==> src/rtl/com_uart_pkg.sv <==
// Shared types and helpers for the com_uart serial port.
// Holds the TX/RX state encoding and bit-timing arithmetic.
package com_uart_pkg;

    typedef enum logic [1:0] {
        ST_IDLE  = 2'd0,
        ST_START = 2'd1,
        ST_DATA  = 2'd2,
        ST_STOP  = 2'd3
    } uart_state_t;

    function automatic int clks_per_bit(
        input int clk_freq,
        input int baud
    );
        return clk_freq / baud;
    endfunction

    // Counter only ever reaches CLKS_PER_BIT-1, so $clog2 bits suffice.
    function automatic int cnt_width(input int cpb);
        return (cpb > 1) ? $clog2(cpb) : 1;
    endfunction

endpackage

==> src/rtl/com_uart_rx.sv <==
// Receive half of com_uart: synchronizer, framing FSM and a
// one-cycle strobe when a byte with a valid stop bit completes.
module com_uart_rx
    import com_uart_pkg::*;
#(
    parameter int CPB = 16
) (
    input  logic       clk,
    input  logic       rst_n,
    input  logic       rxd,
    output logic [7:0] data,
    output logic       valid
);

    localparam int CW = cnt_width(CPB);
    localparam logic [CW-1:0] CNT_LAST  = CW'(CPB - 1);
    localparam logic [CW-1:0] HALF_LAST = CW'(CPB / 2 - 1);

    logic [1:0]    sync_q;
    logic          rxd_s;
    logic          prev_q;
    logic          fall;

    uart_state_t   state_q, state_d;
    logic [CW-1:0] cnt_q, cnt_d;
    logic [2:0]    bit_q, bit_d;
    logic [7:0]    shreg_q, shreg_d;
    logic          cnt_last;

    assign rxd_s    = sync_q[1];
    assign fall     = prev_q & ~rxd_s;
    assign cnt_last = (cnt_q == CNT_LAST);

    always_ff @(posedge clk or negedge rst_n) begin
        if (!rst_n) begin
            sync_q  <= 2'b11;
            prev_q  <= 1'b1;
            state_q <= ST_IDLE;
            cnt_q   <= '0;
            bit_q   <= '0;
            shreg_q <= '0;
        end else begin
            sync_q  <= {sync_q[0], rxd};
            prev_q  <= rxd_s;
            state_q <= state_d;
            cnt_q   <= cnt_d;
            bit_q   <= bit_d;
            shreg_q <= shreg_d;
        end
    end

    always_comb begin
        state_d = state_q;
        cnt_d   = cnt_q + 1'b1;
        bit_d   = bit_q;
        shreg_d = shreg_q;
        unique case (state_q)
            ST_IDLE: begin
                cnt_d = '0;
                bit_d = '0;
                if (fall) state_d = ST_START;
            end
            ST_START: begin
                // Mid-start check rejects glitches shorter than half a bit.
                if (cnt_q == HALF_LAST) begin
                    cnt_d   = '0;
                    state_d = rxd_s ? ST_IDLE : ST_DATA;
                end
            end
            ST_DATA: begin
                if (cnt_last) begin
                    cnt_d   = '0;
                    shreg_d = {rxd_s, shreg_q[7:1]};
                    bit_d   = bit_q + 3'd1;
                    if (bit_q == 3'd7) state_d = ST_STOP;
                end
            end
            ST_STOP: begin
                if (cnt_last) begin
                    cnt_d   = '0;
                    state_d = ST_IDLE;
                end
            end
            default: state_d = ST_IDLE;
        endcase
    end

    always_comb begin
        valid = 1'b0;
        unique case (1'b1)
            (state_q == ST_STOP): valid = cnt_last & rxd_s;
            default:              valid = 1'b0;
        endcase
    end

    assign data = shreg_q;

endmodule

==> src/rtl/com_uart.sv <==
// 8N1 UART with a byte-wide host port, level read interrupt
// and sticky overrun; transmitter and host flags live here.
module com_uart
    import com_uart_pkg::*;
#(
    parameter int CLK_FREQ = 50000000,
    parameter int BAUD     = 115200
) (
    input  logic       clk50M,
    input  logic       rst_n,
    input  logic [7:0] com_data_out,
    input  logic       enable_com_write,
    output logic [7:0] com_data_in,
    output logic       com_read_ready,
    output logic       com_write_ready,
    input  logic       int_com_ack,
    input  logic       uart_rxd,
    output logic       uart_txd,
    output logic       com_overrun
);

    localparam int CPB = clks_per_bit(CLK_FREQ, BAUD);
    localparam int CW  = cnt_width(CPB);
    localparam logic [CW-1:0] CNT_LAST = CW'(CPB - 1);

    uart_state_t   tx_state_q, tx_state_d;
    logic [CW-1:0] tx_cnt_q, tx_cnt_d;
    logic [2:0]    tx_bit_q, tx_bit_d;
    logic [7:0]    tx_shreg_q, tx_shreg_d;
    logic          tx_cnt_last;

    logic [7:0]    rx_data;
    logic          rx_valid;

    assign tx_cnt_last = (tx_cnt_q == CNT_LAST);

    always_ff @(posedge clk50M or negedge rst_n) begin
        if (!rst_n) begin
            tx_state_q <= ST_IDLE;
            tx_cnt_q   <= '0;
            tx_bit_q   <= '0;
            tx_shreg_q <= '0;
        end else begin
            tx_state_q <= tx_state_d;
            tx_cnt_q   <= tx_cnt_d;
            tx_bit_q   <= tx_bit_d;
            tx_shreg_q <= tx_shreg_d;
        end
    end

    always_comb begin
        tx_state_d = tx_state_q;
        tx_cnt_d   = tx_cnt_q + 1'b1;
        tx_bit_d   = tx_bit_q;
        tx_shreg_d = tx_shreg_q;
        unique case (tx_state_q)
            ST_IDLE: begin
                tx_cnt_d = '0;
                tx_bit_d = '0;
                if (enable_com_write) begin
                    tx_shreg_d = com_data_out;
                    tx_state_d = ST_START;
                end
            end
            ST_START: begin
                if (tx_cnt_last) begin
                    tx_cnt_d   = '0;
                    tx_state_d = ST_DATA;
                end
            end
            ST_DATA: begin
                if (tx_cnt_last) begin
                    tx_cnt_d = '0;
                    tx_bit_d = tx_bit_q + 3'd1;
                    if (tx_bit_q == 3'd7) tx_state_d = ST_STOP;
                end
            end
            ST_STOP: begin
                if (tx_cnt_last) begin
                    tx_cnt_d   = '0;
                    tx_state_d = ST_IDLE;
                end
            end
            default: tx_state_d = ST_IDLE;
        endcase
    end

    always_comb begin
        uart_txd        = 1'b1;
        com_write_ready = 1'b0;
        unique case (1'b1)
            (tx_state_q == ST_IDLE):  com_write_ready = 1'b1;
            (tx_state_q == ST_START): uart_txd = 1'b0;
            (tx_state_q == ST_DATA):  uart_txd = tx_shreg_q[tx_bit_q];
            default:                  uart_txd = 1'b1;
        endcase
    end

    com_uart_rx #(
        .CPB (CPB)
    ) u_rx (
        .clk   (clk50M),
        .rst_n (rst_n),
        .rxd   (uart_rxd),
        .data  (rx_data),
        .valid (rx_valid)
    );

    // A completing byte takes priority over a simultaneous ack.
    always_ff @(posedge clk50M or negedge rst_n) begin
        if (!rst_n) begin
            com_data_in    <= '0;
            com_read_ready <= 1'b0;
            com_overrun    <= 1'b0;
        end else if (rx_valid) begin
            com_data_in    <= rx_data;
            com_read_ready <= 1'b1;
            if (com_read_ready && !int_com_ack) com_overrun <= 1'b1;
        end else if (int_com_ack) begin
            com_read_ready <= 1'b0;
            com_overrun    <= 1'b0;
        end
    end

endmodule

==> config.mk <==
export PLATFORM = ihp-sg13g2
export DESIGN_NAME = com_uart
export DESIGN_NICKNAME = d
export VERILOG_FILES = /design/src/rtl/com_uart_pkg.sv /design/src/rtl/com_uart_rx.sv /design/src/rtl/com_uart.sv
export SDC_FILE = /design/constraint.sdc
export NUM_CORES = 1
export LEC_CHECK = 0
export BUFFER_PORTS_ARGS = -buffer_cell sg13g2_buf_1
export CAP_MARGIN = 40
export CORE_MARGIN = 17
export CORE_UTILIZATION = 63
export DETAILED_ROUTE_END_ITERATION = 8
export PLACE_DENSITY_LB_ADDON = 0.12
export SLEW_MARGIN = 20
export SYNTH_ARGS = -nofsm -noshare
export SYNTH_HDL_FRONTEND = slang
export SYNTH_SLANG_ARGS = --single-unit
==> constraint.sdc <==
create_clock -name clk50M -period 3.1 [get_ports clk50M]
set_clock_uncertainty 0.05 [all_clocks]
set_input_delay 0.31 -clock clk50M [delete_from_list [all_inputs] [get_ports clk50M]]
set_output_delay 0.31 -clock clk50M [all_outputs]
set_load 0.02 [all_outputs]
==> impl_metrics.toml, run 1 <==
[yosys]
sequential_cell_area_fraction_in_the_yosys_report = 0.581
synth_cell_type_count = 30
synth_largest_area_cell = "sg13g2_dfrbpq_1"
postSynthNetCount = 251
gate_count_of_the_mapped_netlist = 238
synth_area_um2 = 4800
synth.area.top_cells = "sg13g2_dfrbpq_1 (58%), sg13g2_mux2_1 (11%), sg13g2_xor2_1 (3.6%)"
synth.yosys.warnings = 1
synthesis.area_per_instance_um2 = 20.2
ff_latch_count_synth = 57
netlist.area_leader.share = 0.581

[clocking]
cts_tree = "done"
cts_root_buf = "sg13g2_buf_4"
tritoncts.num_buffers = 17
ctsHoldBuffers = 0
cts_max_path_buffers = 2
cts_resized = 0
clk_transition_reported_paths_ns = 0.03
cts_setup_buffers = 0
clock_latency_ns = 0.33
numClockSinks = 57
cts-htree-levels = 4

[floorplan]
core_um2 = 7220
starting_density_of_the_core = 0.665
die_area_um2 = 14700
floorplan.die.height_um = 121
tap_cells = 0
io_pins = 25
die_width_um = 121
fp-row-count = 22

[grt]
antenna_found_initial = 0
maximum_number_of_pins_on_one_net_before_global_route_repair = 17
grtUsageTotal = 0.0687
vias_in_the_first_global_route = 1864
grt_pass1_wl_mm = 10.9
grt-ovfl-total = 0

[pwr]
power.switching_mw = 0.346
power.share.clock = 0.310
overall_power_mw = 1.95
total_power_density_per_cell_area_nw_per_um2 = 358
vdd_drop_max_uv = 3190
cellInternalPower_mw = 1.60
sw_frac_of_total = 0.178
combPwrFrac = 0.079
pwr-share-seq = 0.612
power.static_leakage_nw = 145

[setup_path]
critPathCaptureType = "register"
worst_ep_required_time_ns = 3.26
setup.worst_path.class = "register to register"
r2r_setup_slack_ns = 1.52
path_max_fanout = 8
critical-path-slowest-cell = "sg13g2_nand3_1"
timing.critical_path.arrival_ns = 1.74
crit_path_end = "u_rx.data[2]$_DFFE_PN0P_"
worst_r2r_endpoint = "u_rx.data[2]$_DFFE_PN0P_"
reg2reg_launch_point = "u_rx.cnt_q[5]$_DFF_PN0_"
worst_setup_path_start_kind = "register"
ff_to_ff_path_depth = 4
cp_cell_sequence = "nand3b_1 -> nor4_2 -> nand3_1 -> mux2_1"
critPathMaxStageDelay_ns = 0.44
worstSetupStartpoint = "u_rx.cnt_q[5]$_DFF_PN0_"

[sta]
grt_setup_unrepaired = "false"
worst_slew_pin_slew_ns = 0.417
max_slew_margin = 0.834
timing.final.max_slew_violations = 0
finalCritPeriodShare = 0.510
fmax_mhz = 633
setup_total_negative_slack_ns = 0
timing.final.crit_period_ns = 1.58
timing.final.setup_violations = 0
timing.hold.ws_ns = 0.0370
hold_viol = 0
final.setup.worst_slack_ns = 1.52
max_fanout_violation_count = 1

[detailed_routing]
finalWirelength_mm = 6.61
1st_iter_drt_viols = 53
detail_route.vias_per_cell = 6.10
vias_post_dr = 1787
post-route-drc-count = 0
dr.pass1.iters = 4
drt-wirelength-per-cell_um = 22.6
ant_nets = 0

[run_status]
outcome = "complete, but fails checks"
failing_checks = "fanout limit"

[layout]
final.fill_count = 305
footprint_of_the_multi_input_gates_um2 = 1890
share_of_post_route_cells_with_drive_strength_above_1 = 0.0683
nets = 301
areaGrowthSynthToFinish_pct = 13.3
fin_util = 0.754
antenna_cells_inserted = 0
regArea_um2 = 2790

[place]
place_ws_ns = 1.51
gpl.final_weighted_congestion = 0.500
portBuffers = 24
dp.final_hpwl_mm = 4.93

[worst_hold_path]
hold_startpoint = "uart_rxd"
holdCritPathClass = "input port to register"

[flow_run]
max_cap_viols = 0
[registers in the layout, indices dropped and copies added (netlist names), 2 cells and up]
name / cells
com_data_in: 8
tx_bit_q: 3
tx_cnt_q: 9
tx_shreg_q: 8
tx_state_q: 2
u_rx.bit_q: 3
u_rx.cnt_q: 9
u_rx.data: 8
u_rx.state_q: 2
u_rx.sync_q: 2
[routing by layer]
metal   up-vias  track usage  wire length, um
Metal1      978            -                -
Metal2      783        0.172             3590
Metal3       26        0.110             2920
Metal4        0            0               96
Metal5        -            0                0
[cell usage after synthesis]
cell and number:
sg13g2_buf_1 5, sg13g2_nor4_2 1, sg13g2_xnor2_1 6, sg13g2_nor2b_1 4
sg13g2_and3_1 1, sg13g2_nor4_1 3, sg13g2_and2_1 6, sg13g2_nor3_1 11
sg13g2_dfrbpq_1 57, sg13g2_a221oi_1 2, sg13g2_xor2_1 12, sg13g2_a22oi_1 2
sg13g2_nand2_1 18, sg13g2_nand4_1 10, sg13g2_a21o_1 3, sg13g2_nand3b_1 3
sg13g2_mux4_1 1, sg13g2_or3_1 1, sg13g2_buf_4 2, sg13g2_or2_1 2
sg13g2_nor2_1 20, sg13g2_or3_2 1, sg13g2_nand2b_1 8, sg13g2_and4_1 1
sg13g2_a21oi_1 4, sg13g2_inv_1 10, sg13g2_nand3_1 11, sg13g2_nand2_2 1
sg13g2_o21ai_1 4, sg13g2_mux2_1 28
[placed cells by master, fill, tap and decap left out, types with 8 or more instances in the layout]
| cell type | instances |
|---|---|
| sg13g2_dfrbpq_1 | 57 |
| sg13g2_buf_1 | 38 |
| sg13g2_mux2_1 | 28 |
| sg13g2_nor2_1 | 20 |
| sg13g2_nand2_1 | 18 |
| sg13g2_inv_1 | 17 |
| sg13g2_buf_8 | 16 |
| sg13g2_xor2_1 | 12 |
| sg13g2_nor3_1 | 11 |
| sg13g2_nand3_1 | 11 |
| sg13g2_nand4_1 | 10 |
| sg13g2_nand2b_1 | 8 |
[per-stage QoR]
step                      instances  instance area [um^2]
final                           293                  5450
after global routing            293                  5450
after CTS                       293                  5450
after detailed placement        269                  5020
after global placement          269                  5020
after floorplan                 238                  4800
[cell families after synthesis]
logic type             Yosys count  synth area share
AND/OR/NAND/NOR                102             0.192
flip-flops                      57             0.581
multiplexers                    29             0.114
XOR/XNOR                        18            0.0544
buffers and inverters           17            0.0249
AO/OA/AOI/OAI                   15            0.0336
[area by class of cell]
type,instances,area share
flip-flops and latches,57,0.513
multi-input cells,164,0.348
clock buffers,17,0.0720
repair buffers,38,0.0506
inverters,10,0.0100
clock inverters,7,0.00700
[critical path: cells and delay by family (launching register included)]
kind,cells,cell delay (ns)
AND/OR/NAND/NOR,3,0.92
flip-flops,1,0.26
multiplexers,1,0.22
[power by group through the flow]
stage	clock network [mW]	logic, mW	registers [mW]
final	0.604	0.154	1.19
after global routing	0.654	0.172	1.20
after detailed placement	0	0.152	1.20
after global placement	0	0.148	1.20
after floorplan	0	0.123	1.18
after CTS	0.617	0.155	1.19
[how the worst min path moves through the flow]
stage | to | slack (ns) | cells after the start
detailed placement | u_rx.sync_q[1]$_DFF_PN1_ | 0.14 | 0
global placement | u_rx.sync_q[1]$_DFF_PN1_ | 0.13 | 0
CTS | u_rx.sync_q[0]$_DFF_PN1_ | 0.03 | 2
global route | u_rx.sync_q[0]$_DFF_PN1_ | 0.01 | 2
floorplan | u_rx.sync_q[1]$_DFF_PN1_ | 0.13 | 0
finish | u_rx.sync_q[0]$_DFF_PN1_ | 0.04 | 2
Power figures use the tool's default switching activity.
==> run 2: changes to the inputs <==
- CORE_UTILIZATION: 63 -> 58
- clock period: 3.1 -> 1.5 ns (I/O delays scaled with it)
==> impl_metrics.toml, run 2 (synthesis results as in run 1) <==
[grt]
grtUsageTotal = 0.0663
grt-ovfl-total = 0
antenna_found_initial = 0
maximum_number_of_pins_on_one_net_before_global_route_repair = 17
grt_pass1_wl_mm = 11.6
vias_in_the_first_global_route = 1943

[setup_path]
worst_ep_required_time_ns = 1.30
worst_r2r_endpoint = "com_data_in[3]$_DFFE_PN0P_"
critPathMaxStageDelay_ns = 0.21
setup.worst_path.class = "register to output pin"
reg2reg_launch_point = "u_rx.cnt_q[0]$_DFF_PN0_"
crit_path_end = "uart_txd"
cp_cell_sequence = "buf_2 -> nor2b_1 -> a21oi_1 -> mux4_1 -> a22oi_1 -> buf_1"
r2r_setup_slack_ns = 0.18
worst_setup_path_start_kind = "register"
timing.critical_path.arrival_ns = 1.19
critical-path-slowest-cell = "sg13g2_dfrbpq_1"
worstSetupStartpoint = "tx_bit_q[2]$_DFFE_PN0P_"
critPathCaptureType = "output pin"
ff_to_ff_path_depth = 5
path_max_fanout = 7

[detailed_routing]
drt-wirelength-per-cell_um = 22.0
1st_iter_drt_viols = 102
ant_nets = 0
dr.pass1.iters = 4
vias_post_dr = 1861
finalWirelength_mm = 6.81
wl_metal4_um = 160
wl_metal3_mm = 2.96
route.layer.metal2.wl_mm = 3.68
post-route-drc-count = 0
detail_route.vias_per_cell = 6.00

[sta]
max_fanout_violation_count = 1
timing.final.setup_violations = 0
finalCritPeriodShare = 0.923
grt_setup_unrepaired = "false"
fmax_mhz = 722
timing.final.crit_period_ns = 1.39
timing.final.max_slew_violations = 0
hold_viol = 0
max_slew_margin = 0.854
final.setup.worst_slack_ns = 0.115
worst_slew_pin_slew_ns = 0.365
setup_total_negative_slack_ns = 0

[floorplan]
starting_density_of_the_core = 0.609
io_pins = 25
tap_cells = 0
die_area_um2 = 15600
fp-row-count = 23
die_width_um = 125
core_um2 = 7890
floorplan.die.height_um = 125

[run_status]
outcome = "complete, but fails checks"
failing_checks = "fanout limit"

[layout]
layout_common_cells = "sg13g2_dfrbpq_1 (57), sg13g2_buf_1 (43), sg13g2_mux2_1 (28)"
nets = 318
final.fill_count = 338
biggestRegsByFlops = "tx_cnt_q: 9 flops, u_rx.cnt_q: 9 flops"
areaGrowthSynthToFinish_pct = 18.2
antenna_cells_inserted = 0
layout.cells.most_common = "sg13g2_dfrbpq_1"
share_of_post_route_cells_with_drive_strength_above_1 = 0.0710

[pwr]
power.static_leakage_nw = 178
total_power_density_per_cell_area_nw_per_um2 = 714
vdd_drop_max_uv = 6680

[clocking]
numClockSinks = 57
cts-htree-levels = 4
cts_root_buf = "sg13g2_buf_4"
tritoncts.num_buffers = 17
clk_transition_reported_paths_ns = 0.03
cts_tree = "done"
cts_max_path_buffers = 2
clock_latency_ns = 0.33

[place]
portBuffers = 24
gpl.final_weighted_congestion = 0.470
place_ws_ns = 0.189
dp.final_hpwl_mm = 4.84

[flow_run]
max_cap_viols = 0

[worst_hold_path]
hold_path_depth = 3
holdCritPathClass = "input port to register"
==> run 2: changes by cell type in the layout (fill, tap and decap cells not counted) <==
cell and change:
sg13g2_buf_8 +1, sg13g2_buf_1 +5, sg13g2_buf_2 +1, sg13g2_dlygate4sd3_1 +10
==> run 2: how the worst min path moves through the flow <==
stage | startpoint | endpoint | slack (ns)
final | enable_com_write | tx_state_q[0]$_DFFE_PN0P_ | 0.05
after global routing | enable_com_write | tx_state_q[0]$_DFFE_PN0P_ | 0.04
after CTS | enable_com_write | tx_state_q[0]$_DFFE_PN0P_ | 0.04
after detailed placement | u_rx.sync_q[0]$_DFF_PN1_ | u_rx.sync_q[1]$_DFF_PN1_ | 0.14
after global placement | u_rx.sync_q[0]$_DFF_PN1_ | u_rx.sync_q[1]$_DFF_PN1_ | 0.14
after floorplan | u_rx.sync_q[0]$_DFF_PN1_ | u_rx.sync_q[1]$_DFF_PN1_ | 0.13
==> run 2: report_power, final <==
part           switching [mW]  total [mW]  internal, mW
sequential              0.123        2.45          2.33
combinational           0.157       0.353         0.196
clock                   0.438        1.25         0.815
==> run 2: metrics by stage <==
| step | cells | hold slack (ns) | utilization | power [mW] | cell area (um^2) |
|---|---|---|---|---|---|
| after floorplan | 238 | 0.134 | - | 2.70 | 4800 |
| after global placement | 276 | 0.136 | 0.644 | 2.79 | 5080 |
| after detailed placement | 276 | 0.138 | 0.644 | 2.80 | 5080 |
| after CTS | 310 | 0.0411 | 0.720 | 4.08 | 5680 |
| after global routing | 310 | 0.0444 | 0.720 | 4.22 | 5680 |
| final | 310 | 0.0486 | 0.720 | 4.06 | 5680 |
==> run 2: cell type report <==
cell class | count | area (um^2) | share of cell area
clock inverters | 7 | 38.1 | 0.00671
multi-input cells | 164 | 1890 | 0.333
clock buffers | 17 | 392 | 0.0690
flip-flops and latches | 57 | 2790 | 0.492
repair buffers | 55 | 508 | 0.0895
inverters | 10 | 54.4 | 0.00959
==> run 2: worst max-delay path: cells and delay by family, from the launching register on <==
kind,cells,cell delay [ns]
compound gates,2,0.13
buf+inv,2,0.26
flops,1,0.21
mux,1,0.20
simple gates,1,0.06
==> run 2: what timing repair did <==
| action | 4_1_cts | 5_1_grt |
|---|---|---|
| hold buffers | 10 | 0 |
| gates resized for setup | 0 | 1 |
| setup buffers | 0 | 0 |
| hold endpoints to repair | 10 | 0 |
| setup endpoints to repair | 0 | 1 |
==> run 2: routing by layer <==
metal / GRT usage / part of all wire / vias to the layer above
Metal2: 0.174 / 0.54 / 815
Metal3: 0.101 / 0.44 / 28
Metal4: 0 / 0.024 / 0
Metal1: - / - / 1018
Metal5: 0 / 0 / -
==> run 3: changes to the inputs <==
- RECOVER_POWER: not set -> 25
==> impl_metrics.toml, run 3 (synthesis results as in run 1) <==
[clocking]
clock_latency_ns = 0.33
cts_max_path_buffers = 2
numClockSinks = 57
cts-htree-levels = 4
cts_root_buf = "sg13g2_buf_4"
clk_transition_reported_paths_ns = 0.03
cts_tree = "done"
tritoncts.num_buffers = 17

[floorplan]
fp-row-count = 23
starting_density_of_the_core = 0.609
tap_cells = 0
die_width_um = 125
io_pins = 25
floorplan.die.height_um = 125
die_area_um2 = 15600
core_um2 = 7890

[detailed_routing]
wl_metal3_mm = 2.96
wl_metal4_um = 156
post-route-drc-count = 0
route.layer.metal2.wl_mm = 3.69
vias_post_dr = 1856
top_layer = "Metal4"
detail_route.vias_per_cell = 5.99
ant_nets = 0
finalWirelength_mm = 6.81
dr.pass1.iters = 4
1st_iter_drt_viols = 103
drt-wirelength-per-cell_um = 22.0

[pwr]
power.static_leakage_nw = 178
vdd_drop_max_uv = 6680
total_power_density_per_cell_area_nw_per_um2 = 716

[grt]
grt-ovfl-total = 0
maximum_number_of_pins_on_one_net_before_global_route_repair = 17
vias_in_the_first_global_route = 1943
antenna_found_initial = 0
grt_pass1_wl_mm = 11.6
grtUsageTotal = 0.0663

[layout]
final.fill_count = 340
biggestRegsByFlops = "tx_cnt_q: 9 flops, u_rx.cnt_q: 9 flops"
stdcell_count = 310
layout_common_cells = "sg13g2_dfrbpq_1 (57), sg13g2_buf_1 (44), sg13g2_mux2_1 (28)"
areaGrowthSynthToFinish_pct = 17.8
regArea_um2 = 2790
antenna_cells_inserted = 0
footprint_of_the_multi_input_gates_um2 = 1890
share_of_post_route_cells_with_drive_strength_above_1 = 0.0677
nets = 318
layout.cells.most_common = "sg13g2_dfrbpq_1"

[sta]
max_slew_margin = 0.854
timing.final.setup_violations = 0
grt_setup_unrepaired = "false"
final.setup.worst_slack_ns = 0.115
timing.final.crit_period_ns = 1.39
setup_total_negative_slack_ns = 0
max_fanout_violation_count = 1
fmax_mhz = 722
finalCritPeriodShare = 0.923
hold_viol = 0
worst_slew_pin_slew_ns = 0.365
timing.final.max_slew_violations = 0

[place]
portBuffers = 24
dp.final_hpwl_mm = 4.84
gpl.final_weighted_congestion = 0.470
place_ws_ns = 0.189
place_inst = 276

[setup_path]
timing.critical_path.arrival_ns = 1.19
worst_ep_required_time_ns = 1.30
setup.worst_path.class = "register to output pin"
critPathCaptureType = "output pin"
worst_setup_path_start_kind = "register"
path_max_fanout = 7

[flow_run]
max_cap_viols = 0

[run_status]
outcome = "complete, but fails checks"
failing_checks = "fanout limit"

[worst_hold_path]
holdCritPathClass = "input port to register"
-- run 3: per-stage QoR --
step                      power, mW  utilization  cell area (um^2)  hold slack [ns]
after floorplan                2.70            -              4800            0.134
after global placement         2.79        0.644              5080            0.136
after detailed placement       2.80        0.644              5080            0.138
after CTS                      4.08        0.720              5680           0.0411
after global routing           4.22        0.718              5660           0.0444
final                          4.05        0.718              5660           0.0486
-- run 3: worst paths after layout --
check                                               from                         end  slack, ns  cells past startpoint
worst max-delay path             tx_bit_q[2]$_DFFE_PN0P_                    uart_txd       0.11                      6
worst min-delay path                    enable_com_write   tx_state_q[0]$_DFFE_PN0P_       0.05                      3
worst max register to register   u_rx.cnt_q[0]$_DFF_PN0_  com_data_in[3]$_DFFE_PN0P_       0.18                      5
worst min register to register  u_rx.sync_q[0]$_DFF_PN1_    u_rx.sync_q[1]$_DFF_PN1_       0.15                      0
max in group asynchronous                          rst_n   u_rx.bit_q[1]$_DFFE_PN0P_       0.82                      3
min in group asynchronous                          rst_n    u_rx.sync_q[0]$_DFF_PN1_       0.06                      1
-- run 3: layer usage --
layer / global-route usage / vias to the layer above
Metal5: 0 / -
Metal4: 0 / 0
Metal3: 0.101 / 28
Metal2: 0.174 / 810
Metal1: - / 1018
-- run 3: timing repair --
action | in CTS | in global routing
hold buffers | 10 | 0
endpoints found under the setup margin | 0 | 1
hold endpoints to repair | 10 | 0
setup buffers | 0 | 0
resized for setup | 0 | 1
-- run 3: final cells by class --
class                           instances  area share
Multi-Input combinational cell        164       0.334
Inverter                               10     0.00962
Clock inverter                          7     0.00673
Clock buffer                           17      0.0692
Timing Repair Buffer                   55      0.0869
Sequential cell                        57       0.493
-- run 3: critical path, stage by stage (launching register included) --
cell and delay, ns:
sg13g2_dfrbpq_1 0.21, sg13g2_buf_2 0.12, sg13g2_nor2b_1 0.06, sg13g2_a21oi_1 0.04, sg13g2_mux4_1 0.20, sg13g2_a22oi_1 0.09, sg13g2_buf_1 0.14
-- run 3: report_power, final --
part | switching, mW | internal (mW)
sequential | 0.124 | 2.33
combinational | 0.156 | 0.194
clock | 0.438 | 0.815
